File: config.mk
export PLATFORM = asap7
export DESIGN_NAME = instruction_prefetch_queue
export DESIGN_NICKNAME = d
export VERILOG_FILES = /design/src/rtl/instruction_prefetch_queue.sv
export SDC_FILE = /design/constraint.sdc
export NUM_CORES = 1
export LEC_CHECK = 0
export BUFFER_PORTS_ARGS = -buffer_cell BUFx2_ASAP7_75t_R
export CORE_MARGIN = 2.5
export CORE_UTILIZATION = 45
export CORNER = WC
export CTS_CLUSTER_SIZE = 20
export DETAILED_ROUTE_END_ITERATION = 10
export GPL_TIMING_DRIVEN = 0
export PLACE_DENSITY = 0.65
export SLEW_MARGIN = 25
export SYNTH_ARGS = -nofsm -noshare
export SYNTH_HDL_FRONTEND = slang
export SYNTH_SLANG_ARGS = --single-unit
File: constraint.sdc
# times in ps, capacitances in fF
create_clock -name i_Clk -period 695 [get_ports i_Clk]
set_clock_uncertainty 20 [all_clocks]
set_input_delay 139 -clock i_Clk [delete_from_list [all_inputs] [get_ports i_Clk]]
set_output_delay 139 -clock i_Clk [all_outputs]
set_load 10 [all_outputs]
File: src/rtl/instruction_prefetch_queue.sv
// Instruction prefetch queue: issues fetch requests ahead of decode, buffers in-order
// responses in a DEPTH-entry FIFO and squashes stale work on redirect. Optional macro: IFQ_BYPASS_EN.
module instruction_prefetch_queue #(
    parameter int DATA_W   = 32,
    parameter int ADDR_W   = 32,
    parameter int DEPTH    = 4,
    parameter int PC_INC   = 4,
    parameter int RESET_PC = 0
) (
    input  logic                     i_Clk,
    input  logic                     i_Rst_n,
    input  logic                     i_Enable,
    input  logic                     i_Redirect,
    input  logic [ADDR_W-1:0]        i_RedirectPc,
    output logic                     o_MemReq,
    output logic [ADDR_W-1:0]        o_MemAddr,
    input  logic                     i_MemGnt,
    input  logic                     i_MemValid,
    input  logic [DATA_W-1:0]        i_MemData,
    output logic                     o_InstValid,
    output logic [DATA_W-1:0]        o_Instruction,
    output logic [ADDR_W-1:0]        o_ProgramCounter,
    input  logic                     i_InstReady,
    output logic [$clog2(DEPTH):0]   o_Level,
    output logic [1:0]               o_DbgState
);
    localparam int PTR_W = $clog2(DEPTH);
    localparam int CNT_W = PTR_W + 1;
    localparam logic [ADDR_W-1:0] INC = ADDR_W'(PC_INC);
    localparam logic [ADDR_W-1:0] PC0 = ADDR_W'(RESET_PC);

    // Memory side: o_MemReq/o_MemAddr hold a request, a transfer happens on any cycle with
    // o_MemReq & i_MemGnt. Decode side: a transfer happens on any cycle with o_InstValid & i_InstReady.
    typedef enum logic [1:0] {IDLE = 2'd0, RUN = 2'd1, DRAIN = 2'd2} state_t;

    state_t              r_State;
    state_t              w_StateNext;
    logic [ADDR_W-1:0]   r_FetchPc;
    logic [ADDR_W-1:0]   r_RespPc;
    logic [CNT_W-1:0]    r_Outstanding;
    logic [CNT_W-1:0]    r_Drop;
    logic [CNT_W-1:0]    r_Count;
    logic [PTR_W-1:0]    r_WrPtr;
    logic [PTR_W-1:0]    r_RdPtr;
    logic                r_MemReq;
    logic [DATA_W-1:0]   r_FifoData [DEPTH];
    logic [ADDR_W-1:0]   r_FifoPc   [DEPTH];

    logic                w_Grant;
    logic                w_Resp;
    logic                w_RespKeep;
    logic                w_HeadValid;
    logic                w_Push;
    logic                w_Pop;
    logic                w_ReqNext;
    logic [CNT_W-1:0]    w_OutNext;
    logic [CNT_W-1:0]    w_DropNext;
    logic [CNT_W-1:0]    w_CountNext;

    assign w_Grant     = r_MemReq & i_MemGnt;
    // A response is only meaningful while something is in flight.
    assign w_Resp      = i_MemValid & (r_Outstanding != '0);
    assign w_RespKeep  = w_Resp & (r_Drop == '0) & ~i_Redirect;
    assign w_HeadValid = (r_Count != '0);
    assign w_Pop       = w_HeadValid & i_InstReady;

`ifdef IFQ_BYPASS_EN
    logic w_Bypass;
    assign w_Bypass         = w_RespKeep & ~w_HeadValid;
    assign w_Push           = w_RespKeep & ~(w_Bypass & i_InstReady);
    assign o_InstValid      = w_HeadValid | w_Bypass;
    assign o_Instruction    = w_HeadValid ? r_FifoData[r_RdPtr] : (w_Bypass ? i_MemData : '0);
    assign o_ProgramCounter = w_HeadValid ? r_FifoPc[r_RdPtr]   : (w_Bypass ? r_RespPc  : '0);
`else
    assign w_Push           = w_RespKeep;
    assign o_InstValid      = w_HeadValid;
    assign o_Instruction    = w_HeadValid ? r_FifoData[r_RdPtr] : '0;
    assign o_ProgramCounter = w_HeadValid ? r_FifoPc[r_RdPtr]   : '0;
`endif

    always_comb begin
        w_OutNext = r_Outstanding;
        if (w_Grant && !w_Resp)
            w_OutNext = r_Outstanding + CNT_W'(1);
        else if (!w_Grant && w_Resp)
            w_OutNext = r_Outstanding - CNT_W'(1);
    end

    always_comb begin
        w_CountNext = r_Count;
        if (i_Redirect)
            w_CountNext = '0;
        else if (w_Push && !w_Pop)
            w_CountNext = r_Count + CNT_W'(1);
        else if (!w_Push && w_Pop)
            w_CountNext = r_Count - CNT_W'(1);
    end

    // On redirect every request still in flight afterwards belongs to the old stream.
    always_comb begin
        w_DropNext = r_Drop;
        if (i_Redirect)
            w_DropNext = w_OutNext;
        else if (w_Resp && (r_Drop != '0))
            w_DropNext = r_Drop - CNT_W'(1);
    end

    always_comb begin
        w_StateNext = r_State;
        unique case (r_State)
            IDLE:    if (i_Enable) w_StateNext = RUN;
            RUN:     if (!i_Enable) w_StateNext = DRAIN;
            DRAIN: begin
                if (i_Enable)
                    w_StateNext = RUN;
                else if (r_Outstanding == '0)
                    w_StateNext = IDLE;
            end
            default: w_StateNext = IDLE;
        endcase
    end

    // Registered request: reserve a queue slot for every request in flight.
    assign w_ReqNext = (w_StateNext == RUN) &&
                       (({1'b0, w_CountNext} + {1'b0, w_OutNext}) < (CNT_W + 1)'(DEPTH));

    always_ff @(posedge i_Clk or negedge i_Rst_n) begin
        if (!i_Rst_n) begin
            r_State       <= IDLE;
            r_MemReq      <= 1'b0;
            r_FetchPc     <= PC0;
            r_RespPc      <= PC0;
            r_Outstanding <= '0;
            r_Drop        <= '0;
            r_Count       <= '0;
            r_WrPtr       <= '0;
            r_RdPtr       <= '0;
        end else begin
            r_State       <= w_StateNext;
            r_MemReq      <= w_ReqNext;
            r_Outstanding <= w_OutNext;
            r_Drop        <= w_DropNext;
            r_Count       <= w_CountNext;
            if (i_Redirect) begin
                r_FetchPc <= i_RedirectPc;
                r_RespPc  <= i_RedirectPc;
                r_WrPtr   <= '0;
                r_RdPtr   <= '0;
            end else begin
                if (w_Grant)    r_FetchPc <= r_FetchPc + INC;
                if (w_RespKeep) r_RespPc  <= r_RespPc + INC;
                if (w_Push)     r_WrPtr   <= r_WrPtr + PTR_W'(1);
                if (w_Pop)      r_RdPtr   <= r_RdPtr + PTR_W'(1);
            end
        end
    end

    always_ff @(posedge i_Clk) begin
        if (w_Push) begin
            r_FifoData[r_WrPtr] <= i_MemData;
            r_FifoPc[r_WrPtr]   <= r_RespPc;
        end
    end

    assign o_MemReq   = r_MemReq;
    assign o_MemAddr  = r_FetchPc;
    assign o_Level    = r_Count;
    assign o_DbgState = r_State;

endmodule
# Yosys cells after proc, flatten, opt, wreduce, memory -nomap -nowiden

Memory sizes are Yosys's and may differ from the RTL's.
Cells that the tools add are included.

Output and inout bits: 103
Bits of input ports: 71
Word-level logic and storage cells: 75
Memories kept: 2
Flip-flop bits (word level): 80
RAM bits: 256

Memories:

| name       | words | width | read ports | clocked after Yosys merged registers in | write ports | RTL line | text |
|---|---|---|---|---|---|---|---|
| r_FifoData | 4     | 32    | 1          | 0                                       | 1           | 46       | `logic [DATA_W-1:0] r_FifoData [DEPTH];` |
| r_FifoPc   | 4     | 32    | 1          | 0                                       | 1           | 47       | `logic [ADDR_W-1:0] r_FifoPc [DEPTH];` |

Eq/ne operators: 3
Bitwise gates (word level): 6
Muxes and demuxes: 24
Reductions and logical operators: 20
Magnitude comparators: 1
Add/sub/neg operators: 10

Operators with widths:

| operator              | count |
|---|---|
| $mux 32               | 6 |
| $add 32x3->32 const B | 2 |
| $mux 3                | 7 |
| $mux 2                | 8 |
| $reduce_bool 3->1     | 3 |
| $sub 3x1->3 const B   | 3 |
| $reduce_bool 2->1     | 4 |
| $add 3x1->3 const B   | 2 |
| $logic_and 1x1->1     | 6 |
| $logic_not 3->1       | 2 |
| $pmux 2 s3            | 1 |
| $and 1x1->1           | 5 |
| $add 2x1->2 const B   | 2 |
| $add 3x3->4           | 1 |
| $eq 2x1->1 const B    | 2 |
| $logic_not 1->1       | 4 |
| $lt 4x3->1 const B    | 1 |
| $eq 2x2->1 const B    | 1 |
| $logic_not 2->1       | 1 |
| $mux 1                | 2 |
| $not 1->1             | 1 |

# Logic depth before layout (Yosys ltp)

Gate-level depths: netlist of run 1.

Depth in word-level cells: 12
Gate-level depth with buffers: 10
Mapped depth without buffers: 6

# Least setup slack after synthesis of run 1

Ideal clock, no wire load.

Kind: flip-flop to flip-flop
Start: register r_RespPc[5]
End: register r_RespPc[20]
Path slack: 122.8 ps
Period minus slack after synthesis: 572.2 ps
Buffers on the path: 1
Arrival time: 517.5 ps
Required time: 640.3 ps
Setup time: 34.7 ps
Stages on the path, launching flop included: 8
Path through: DFFASRHQNx1 > BUFx6f > OR5x1 > OR4x1 > OR4x1 > OR4x1 > XOR2x2 > AO21x1

Word-level cells in the longest chain between the ends: 3

Ends and longest elaborated chain:

| element                  | RTL line | text |
|---|---|---|
| start: declaration       | 39       | `logic [ADDR_W-1:0] r_RespPc;` |
| start signal: assignment | 146      | `r_RespPc <= i_RedirectPc;` |
| start signal: assignment | 151      | `if (w_RespKeep) r_RespPc <= r_RespPc + INC;` |
| $add 32x3->32            | 151      |  |
| $mux 32                  | 151      |  |
| $mux 32                  | 144      | `if (i_Redirect) begin` |

No other way between the ends. The select of a mux whose other input is x is not followed.
A chain may end at the register's enable or synchronous reset.

# Final worst setup path of run 1

Start: register r_RdPtr[0]
End: output port o_ProgramCounter[8]

Word-level cells in the longest chain between the ends: 2

Ends and longest elaborated chain:

| element                  | RTL line | text |
|---|---|---|
| start: declaration       | 44       | `logic [PTR_W-1:0] r_RdPtr;` |
| start signal: assignment | 153      | `if (w_Pop) r_RdPtr <= r_RdPtr + PTR_W'(1);` |
| $mem_v2 4x32             | n/a      |  |
| $mux 32                  | 78       | `assign o_ProgramCounter = w_HeadValid ? r_FifoPc[r_RdPtr] : '0;` |
| end: declaration         | 22       | `output logic [ADDR_W-1:0] o_ProgramCounter,` |

No other way between the ends.

==> results.md, run 1 <==
* CTS Buffer Depth at 3
* Drt pass-1 iters at 4
* Critical path peak fanout at 10
* Clock sink count at 334
* I/O Buffers at 173
* Setup crit end kind: output port
* Setup ws final at 15.17 ps
* Fmax at 1.471 GHz
* Die Y-Extent at 28.01 um
* Pin count of the biggest net entering global routing at 30
* Total die area at 784.7 um^2
* Io pins at 174
* Final ANT Viol Nets at 0
* RSZ-0062 raised after global routing: no
* WL M3 at 2897 um
* Antenna diodes at 0
* Core box area at 520.5 um^2
* M4 wire len at 651 um
* Startpoint types: flip-flop
* Post-Route WL at 6098 um
* Nets at 2180
* WP data arrival at 521 ps
* Total track usage at 0.08957
* HPWL after detailed placement at 4482 um
* Post-DR wirelength/cell at 2.664 um
* Placer Congestion at 0.5652
* First-pass GRT wire length at 8973 um
* Worst Tran Pin Value at 114.6 ps
* Final Hold Vio Count at 0
* Yosys warns at 1
* Vias per cell at 7.553
* TritonCTS Buffers at 21
* Layout area overhead at 13.18%
* Most frequent cells in the layout: 270 x BUFx2, 256 x DFFHQNx1, 241 x NAND2x1, 197 x INVx1, 173 x OA21x2
* Status: complete, no violations
* Crit Path Class: reg -> out
* PwrDens at 5265 nW/um^2
* CP Data Required Time at 536 ps
* Drt initial violations at 403
* Number of synthesized register bits at 334
* Tmin final at 679.8 ps
* Commonest non-fill, non-tap cell in the layout: BUFx2
* Worst vdd rail ir drop at 0.001845 V
* Setup TNS after final layout at 0 ps
* Pre-CTS setup slack at 20.53 ps
* Initial Util at 0.4579
* Clk Latency, worst-skew pair at 130 ps
* Slew headroom at 0.6420
* Post-synth ARST share at 0.2335
* DRC at 0
* Distinct cell type count after synthesis at 34
* Clock transition at path regs at 22 ps
* P_leak at 3453 nW
* DRT M2 WL at 2317 um
* Share of cells above drive strength 1 at 0.3942
* Row cnt at 84
* Final worst-path cycle share at 0.9782
* TritonCTS clock tree: built
* GR Overflow Total at 0
* Final setup violation count at 0
* CTS H-Tree Depth at 1
* Register area share after synthesis at 0.4373
* Gate Count Post-Synth at 1830
* Avg Cell Area, Syn at 0.1302 um^2
* Most used DFF post-synth: DFFHQNx1
* Max Cap Viol at 0
* Mapped Area at 238.3 um^2
* Clock Root Buffer: BUFx8
* Vias in the first global route at 15430
* Max Transition Viols Final at 0
* Die width at 28.01 um
* Hold crit path type: in -> async
* DR vias at 17290
[registers in the layout, indices dropped and copies added (netlist names), 3 cells and up]
name and count:
o_Level 3, r_RespPc 31, r_FifoData 128, r_FifoPc 128, o_MemAddr 31, r_Drop 3
r_Outstanding 3
[area by class of cell]
class / count / area, um^2
Multi-Input combinational cell: 1152 / 114.7
Clock inverter: 2 / 0.1895
Timing Repair Buffer: 179 / 13.91
Buffer: 145 / 12.04
Inverter: 198 / 8.675
Tap cell: 168 / 4.899
Fill cell: 2749 / 250.7
Tie cell: 78 / 3.412
Sequential cell: 334 / 104.2
Clock buffer: 33 / 7.698
[through the flow]
step	instances	hold slack (ps)	total power, mW	util	cell area [um^2]
finish	2289	17.75	1.420	0.5183	269.8
global route	2289	11.88	1.464	0.5183	269.8
CTS	2289	12.28	1.422	0.5168	269.0
detailed placement	2250	59.84	1.094	0.4993	259.9
global placement	2248	58.67	1.088	0.4980	259.2
floorplan	1907	56.70	1.017	-	241.7
[critical path, stage by stage (launching register included)]
cell and delay, ps:
DFFASRHQNx1 85, BUFx2 45, BUFx3 52, BUFx3 53
OA211x2 55, OA21x2 38, BUFx2 54
[power by group]
part	switching, mW	internal, mW	total, mW
Clock	0.155	0.178	0.333
Sequential	0.0623	0.577	0.640
Combinational	0.226	0.219	0.447
[cells by family (layout without fill, tap and decap cells)]
kind of cell,Yosys count,after routing,synth area share
flip-flops,334,334,0.4373
other,1,78,0.0001835
buffers and inverters,343,557,0.08179
AND/OR/NAND/NOR,550,550,0.2065
AO/OA/AOI/OAI,563,563,0.2477
XOR/XNOR,39,39,0.02655
[cells in the mapped netlist, types with 6 or more instances]
library cell / count / area (um^2)
AND2x2: 117 / 10.24
AND3x1: 20 / 1.750
AO21x1: 159 / 13.91
AO221x1: 10 / 1.458
AOI21x1: 38 / 4.432
BUFx2: 139 / 10.13
DFFASRHQNx1: 78 / 29.57
DFFHQNx1: 256 / 74.65
INVx1: 198 / 8.661
NAND2x1: 241 / 21.08
NOR2x1: 72 / 6.299
OA211x2: 134 / 15.63
OA21x2: 173 / 17.66
OAI21x1: 39 / 4.549
OR2x2: 14 / 1.225
OR3x1: 44 / 3.849
OR4x1: 23 / 2.347
OR5x1: 6 / 0.6998
XNOR2x2: 29 / 4.651
[worst paths after layout]
check                      slack [ps]  cells after the start                       from                        end
hold reg to reg                    59                      1  r_FifoPc[2][31]$_DFFE_PP_  r_FifoPc[2][31]$_DFFE_PP_
max in group asynchronous         490                      4                    i_Rst_n    r_RespPc[8]$_DFFE_PN0P_
min in group i_Clk                 20                      2           i_RedirectPc[20]  o_MemAddr[20]$_DFFE_PN0P_
hold / removal                     18                      2                    i_Rst_n         o_MemReq$_DFF_PN0_
setup reg to reg                   78                      6    r_RespPc[6]$_DFFE_PN0P_   r_RespPc[20]$_DFFE_PN0P_
setup / recovery                   15                      6     r_RdPtr[0]$_DFFE_PN0P_        o_ProgramCounter[8]
[metal layers]
metal | global-route usage | vias to the layer above | part of all wire
M4 | 0.03084 | 175 | 0.11
M6 | 0 | 0 | 0
M7 | 0 | - | 0
M1 | - | 6506 | -
M2 | 0.2002 | 9594 | 0.38
M3 | 0.1815 | 1008 | 0.48
M5 | 0.02255 | 6 | 0.038
[repair_timing]
action	4_1_cts	5_1_grt
endpoints found under the hold margin	25	0
resized for setup	40	40
endpoints found under the setup margin	65	64
setup buffers	2	0
hold buffers	2	0
(Power assumes the default switching activity.)
==> run 2: changes to the inputs <==
Settings changed: BUFFER_PORTS_ARGS -buffer_cell BUFx2_ASAP7_75t_R to unset, CAP_MARGIN set to 20, DONT_BUFFER_PORTS set to 1, PLACE_DENSITY 0.65 to unset.
Clock period 695 ps to 740 ps, I/O delays scaled along.
==> results.md, run 2 (synthesis results as in run 1) <==
* Row cnt at 84 (unchanged)
* Total track usage at 0.09058 (+0.001007)
* PwrDens at 5058 nW/um^2 (-3.9%)
* Final setup violation count at 0 (unchanged)
* Comb pwr share at 0.301 (-0.014)
* Filler cell count at 2704 (-1.6%)
* Die Y-Extent at 28.01 um (unchanged)
* Status: complete, no violations
* Final worst-path cycle share at 0.9717
* GR Overflow Total at 0 (unchanged)
* Fmax at 1.391 GHz
* CTS H-Tree Depth at 1 (unchanged)
* Clock sink count at 334 (unchanged)
* Vias in the first global route at 14730 (-4.5%)
* Share of cells above drive strength 1 at 0.3557 (-0.03844)
* CTS Buffer Depth at 3 (unchanged)
* DRT M2 WL at 2444 um (+5.5%)
* Total die area at 784.7 um^2 (unchanged)
* Core box area at 520.5 um^2 (unchanged)
* HPWL after detailed placement at 4415 um (-1.5%)
* P_leak at 3168 nW (-8.3%)
* Total power at 1.309 mW (-7.8%)
* Setup TNS after final layout at 0 ps (unchanged)
* Slew headroom at 0.3668 (-0.2752)
* Initial Util at 0.4579 (unchanged)
* Clock Root Buffer: BUFx8
* Layout area overhead at 8.595%
* Pin count of the biggest net entering global routing at 79 (+160%)
* Startpoint types: flip-flop
* CP Data Required Time at 572 ps (+36 ps)
* Sw Share at 0.3157 (+0.004126)
* Psw at 0.4133 mW (-6.6%)
* Nets at 2053 (-5.8%)
* WHS at 4.881 ps (-12.87 ps)
* First-pass GRT wire length at 8925 um (-0.53%)
* Post-DR wirelength/cell at 2.863 um (+7.5%)
* Final Hold Vio Count at 0 (unchanged)
* Hold crit path type: in -> reg
* DRC at 0 (unchanged)
* Buf/Inv on CP at 3 (-1)
* I/O Buffers at 0 (-100%)
* Most frequent cells in the layout: 256 x DFFHQNx1, 241 x NAND2x1, 198 x INVx1, 192 x BUFx2, 173 x OA21x2
* M4 wire len at 670 um (+2.9%)
* Clock share of power at 0.240 (+0.005)
* Seq pwr share at 0.459 (+0.008)
* Clock transition at path regs at 24 ps (+2 ps)
* Largest registers: r_FifoData x128, r_FifoPc x128
* Worst Tran Pin Value at 202.6 ps (+88.06 ps)
* Worst-path cell chain: BUFx2, BUFx2, BUFx2, NAND2x1, OA211x2, OA21x2
* WP data arrival at 551 ps (+30 ps)
* Pre-CTS setup slack at 96.93 ps (+76.40 ps)
* Max Cap Viol at 0 (unchanged)
* Setup crit end kind: output port
* Drt pass-1 iters at 4 (unchanged)
* DR vias at 16790 (-2.9%)
* Worst vdd rail ir drop at 0.001656 V (-10%)
* Commonest non-fill, non-tap cell in the layout: DFFHQNx1
* Final ANT Viol Nets at 0 (unchanged)
* Clk Latency, worst-skew pair at 133 ps (+3 ps)
* Io pins at 174 (unchanged)
* Tmin final at 719.1 ps
* Internal power at 0.8926 mW (-8.4%)
* Slowest stage cell, crit path: BUFx2
* WL M3 at 2893 um (-0.14%)
* Antenna diodes at 0 (unchanged)
* Critical path peak fanout at 10 (unchanged)
* Drt initial violations at 371 (-7.9%)
* CP delay by family, top: buffers and inverters
* Die width at 28.01 um (unchanged)
* Placed Cells at 2075 (-7.8%)
* Setup ws final at 20.92 ps (+5.751 ps)
* TritonCTS clock tree: built
* Layout Cells excl Fill at 2164 (-5.5%)
* Vias per cell at 7.758 (+2.7%)
* Max Transition Viols Final at 0 (unchanged)
* RSZ-0062 raised after global routing: no
* TritonCTS Buffers at 21 (unchanged)
* Critical Path Most Common Cell: BUFx2
* Post-Route WL at 6196 um (+1.6%)
* Crit Path Class: reg -> out
* Placer Congestion at 0.5621 (-0.55%)
* CP max stage delay at 82 ps (-3 ps)
==> run 2: changes by cell type in the layout (fill, tap and decap cells not counted), sizes merged <==
cell,previous run,this run
BUF,357,231
CKINVDC,0,1
==> run 2: power by group through the flow <==
stage               sequential, mW  combinational (mW)  clock, mW
finish                       0.601               0.394      0.315
global placement             0.613               0.383          0
detailed placement           0.613               0.386          0
global route                 0.605               0.412      0.330
floorplan                    0.607               0.349          0
CTS                          0.601               0.394      0.317
==> run 2: per-layer routing <==
metal	up-vias	part of all wire	GRT usage
M7	-	0	0
M6	0	0	0
M5	0	0.030	0.01697
M4	145	0.11	0.03386
M3	962	0.47	0.1818
M2	9428	0.39	0.2071
M1	6253	-	-
==> run 2: worst paths after layout <==
| path | from | to | slack [ps] | cells past startpoint |
|---|---|---|---|---|
| setup reg to reg | o_MemReq$_DFF_PN0_ | o_MemAddr[17]$_DFFE_PN0P_ | 123 | 6 |
| setup / recovery | r_RdPtr[0]$_DFFE_PN0P_ | o_ProgramCounter[20] | 21 | 6 |
| max in group asynchronous | i_Rst_n | o_MemAddr[9]$_DFFE_PN0P_ | 611 | 1 |
| min in group asynchronous | i_Rst_n | o_MemReq$_DFF_PN0_ | 13 | 1 |
| hold reg to reg | r_FifoPc[2][31]$_DFFE_PP_ | r_FifoPc[2][31]$_DFFE_PP_ | 60 | 1 |
| hold / removal | i_RedirectPc[18] | o_MemAddr[18]$_DFFE_PN0P_ | 5 | 2 |
==> run 2: area by class of cell <==
cell class                 count  area [um^2]  share of cell area
tap                          168        4.899             0.01893
sequential                   334        104.2              0.4027
inverter                     198        8.661             0.03346
clock inverter                 3       0.5249            0.002028
clock buffer                  34        7.552             0.02918
buffer                       145        10.94             0.04225
timing repair buffer          52        3.907             0.01510
tie                           78        3.412             0.01318
multi-input combinational   1152        114.7              0.4432
==> run 2: through the flow <==
step / util / cell area (um^2)
after floorplan: - / 241.7
after global placement: 0.4738 / 246.6
after detailed placement: 0.4738 / 246.6
after CTS: 0.4959 / 258.1
after global routing: 0.4973 / 258.8
final: 0.4973 / 258.8
==> run 2: timing repair <==
action                                  CTS  global route
setup buffers                             0             5
gates cloned                              0             0
hold endpoints to repair                148             5
hold buffers                             43             4
endpoints found under the setup margin   13            33
==> run 3: changes to the inputs <==
==> constraint.sdc (replaced) <==
# times in ps, capacitances in fF
create_clock -name i_Clk -period 740 [get_ports i_Clk]
set_clock_uncertainty 20 [all_clocks]
set_input_delay 185 -clock i_Clk [delete_from_list [all_inputs] [get_ports i_Clk]]
set_output_delay 185 -clock i_Clk [all_outputs]
set_load 10 [all_outputs]
==> results.md, run 3 (synthesis results as in run 1) <==
* Tmin final at 723.4 ps (+4.284 ps)
* Max Cap Viol at 0 (unchanged)
* Nets at 2013 (-1.9%)
* WP data arrival at 518 ps (-33 ps)
* Layout Cells excl Fill at 2124 (-1.8%)
* Worst R2R Setup Slack at 124 ps (about the same)
* Setup crit end kind: output port
* Io pins at 174 (unchanged)
* Psw at 0.4114 mW (-0.47%)
* Fmax at 1.382 GHz (-0.59%)
* Internal power at 0.8911 mW (-0.16%)
* Setup TNS after final layout at 0 ps (unchanged)
* Clock Root Buffer: BUFx8
* Clock sink count at 334 (unchanged)
* Max Transition Viols Final at 0 (unchanged)
* Worst Tran Pin Value at 204.4 ps (+1.827 ps)
* Total die area at 784.7 um^2 (unchanged)
* Sw Share at 0.3151 (-0.0006507)
* Non-Filler Cell Area, Final at 256.3 um^2 (-0.98%)
* CTS H-Tree Depth at 1 (unchanged)
* Worst vdd rail ir drop at 0.001686 V (+1.8%)
* TritonCTS Buffers at 21 (unchanged)
* Total track usage at 0.08951 (-0.001068)
* Row cnt at 84 (unchanged)
* Core box area at 520.5 um^2 (unchanged)
* Startpoint types: flip-flop
* Most frequent cells in the layout: 256 x DFFHQNx1, 241 x NAND2x1, 198 x INVx1, 173 x OA21x2, 159 x AO21x1
* Initial Util at 0.4579 (unchanged)
* Min-delay src: i_Enable
* Layout area overhead at 7.530%
* Share of cells above drive strength 1 at 0.3425 (-0.01318)
* Post-DR wirelength/cell at 2.903 um (+1.4%)
* Pin count of the biggest net entering global routing at 50 (-37%)
* P_leak at 3143 nW (-0.81%)
* Hold crit path type: in -> reg
* GR Overflow Total at 0 (unchanged)
* Utilization after layout at 0.4924 (-0.004874)
* TritonCTS clock tree: built
* Placer Congestion at 0.5621 (unchanged)
* Placed cell areas at 246.6 um^2 (unchanged)
* Final worst-path cycle share at 0.9775 (+0.005789)
* Filler cell count at 2682 (-0.81%)
* RSZ-0062 raised after global routing: yes
* Commonest non-fill, non-tap cell in the layout: DFFHQNx1
* First-pass GRT wire length at 8815 um (-1.2%)
* Final setup violation count at 0 (unchanged)
* Clk Latency, worst-skew pair at 134 ps (about the same)
* CP Data Required Time at 535 ps (-37 ps)
* Status: complete, no violations
* PwrDens at 5095 nW/um^2 (+0.73%)
* Die Y-Extent at 28.01 um (unchanged)
* DR vias at 16560 (-1.4%)
* Vias per cell at 7.794 (+0.47%)
* Seq pwr share at 0.460 (about the same)
* Drt initial violations at 341 (-8.1%)
* Final Hold Vio Count at 0 (unchanged)
* I/O Buffers at 0 (unchanged)
* Clock transition at path regs at 22 ps (-2 ps)
* Vias in the first global route at 14570 (-1.1%)
* Die width at 28.01 um (unchanged)
* Placed Cells at 2075 (unchanged)
* Largest registers: r_FifoData x128, r_FifoPc x128
* Drt pass-1 iters at 4 (unchanged)
* Comb pwr share at 0.299 (-0.002)
* Final ANT Viol Nets at 0 (unchanged)
* DRC at 0 (unchanged)
* Critical path peak fanout at 10 (unchanged)
* Critical path origin: r_RdPtr[0]$_DFFE_PN0P_
* Post-Route WL at 6166 um (-0.48%)
* CTS Buffer Depth at 3 (unchanged)
* Antenna diodes at 0 (unchanged)
* R2r startpoint: o_MemAddr[5]$_DFFE_PN0P_
* Slew headroom at 0.3611 (-0.005710)
* Clock share of power at 0.241 (about the same)
* HPWL after detailed placement at 4415 um (unchanged)
* Crit Path Class: reg -> out
## run 3: cell count changes in the layout (fill, tap and decap cells not counted)
| cell | delta |
|---|---|
| BUFx4f | +10 |
| BUFx2 | -52 |
| BUFx3 | +3 |
| BUFx8 | -1 |
## run 3: power by group through the flow
stage | logic (mW) | clock network, mW | registers (mW)
floorplan | 0.349 | 0 | 0.607
global placement | 0.383 | 0 | 0.613
detailed placement | 0.386 | 0 | 0.613
CTS | 0.391 | 0.317 | 0.601
global route | 0.409 | 0.330 | 0.605
finish | 0.391 | 0.314 | 0.601
## run 3: layout make-up
cell class                      count  area [um^2]  share of cell area
Multi-Input combinational cell   1152        114.7              0.4476
Tie cell                           78        3.412             0.01331
Clock inverter                      3       0.5249            0.002048
Sequential cell                   334        104.2              0.4066
Tap cell                          168        4.899             0.01911
Inverter                          198        8.661             0.03379
Clock buffer                       34        7.552             0.02947
Buffer                            144        11.36             0.04432
Timing Repair Buffer               13       0.9477            0.003698
## run 3: final timing paths
| check | endpoint | depth (start not counted) |
|---|---|---|
| max | o_ProgramCounter[22] | 6 |
| max reg2reg | o_MemAddr[23]$_DFFE_PN0P_ | 7 |
| max in group asynchronous | o_MemAddr[1]$_DFFE_PN0P_ | 1 |
| min in group asynchronous | r_RespPc[30]$_DFFE_PN0P_ | 1 |
| min reg2reg | r_FifoPc[2][31]$_DFFE_PP_ | 1 |
| min | o_DbgState[1]$_DFF_PN0_ | 1 |
## run 3: repair_timing
action | 4_1_cts | 5_1_grt
pin swaps | 0 | 0
gates resized for setup | 25 | 6
endpoints found under the setup margin | 64 | 41
setup buffers | 2 | 0
endpoints found under the hold margin | 26 | 7
hold buffers | 6 | 5
cloned | 0 | 0
## run 3: through the flow
stage	hold slack, ps	setup slack, ps	power (mW)
after floorplan	56.70	149.6	0.9557
after global placement	59.10	56.33	0.9964
after detailed placement	60.94	59.93	0.9992
after CTS	0.008410	0.7472	1.309
after global routing	11.37	-4.664	1.344
final	19.31	16.64	1.306
## run 3: routing by layer
layer / part of all wire / vias to the layer above / routed length [um] / global-route usage
M1: - / 6174 / - / -
M2: 0.39 / 9304 / 2386 / 0.1992
M3: 0.47 / 929 / 2925 / 0.1820
M4: 0.10 / 146 / 645 / 0.03512
M5: 0.034 / 2 / 209 / 0.01798
M6: 0 / 0 / 0 / 0
M7: 0 / - / 0 / 0
## run 3: worst max-delay path, cell delays in order, from the launching register on
cell	delay, ps
DFFASRHQNx1	80
BUFx2	39
BUFx3	56
BUFx4f	59
NAND2x1	18
OA211x2	54
OA21x2	66
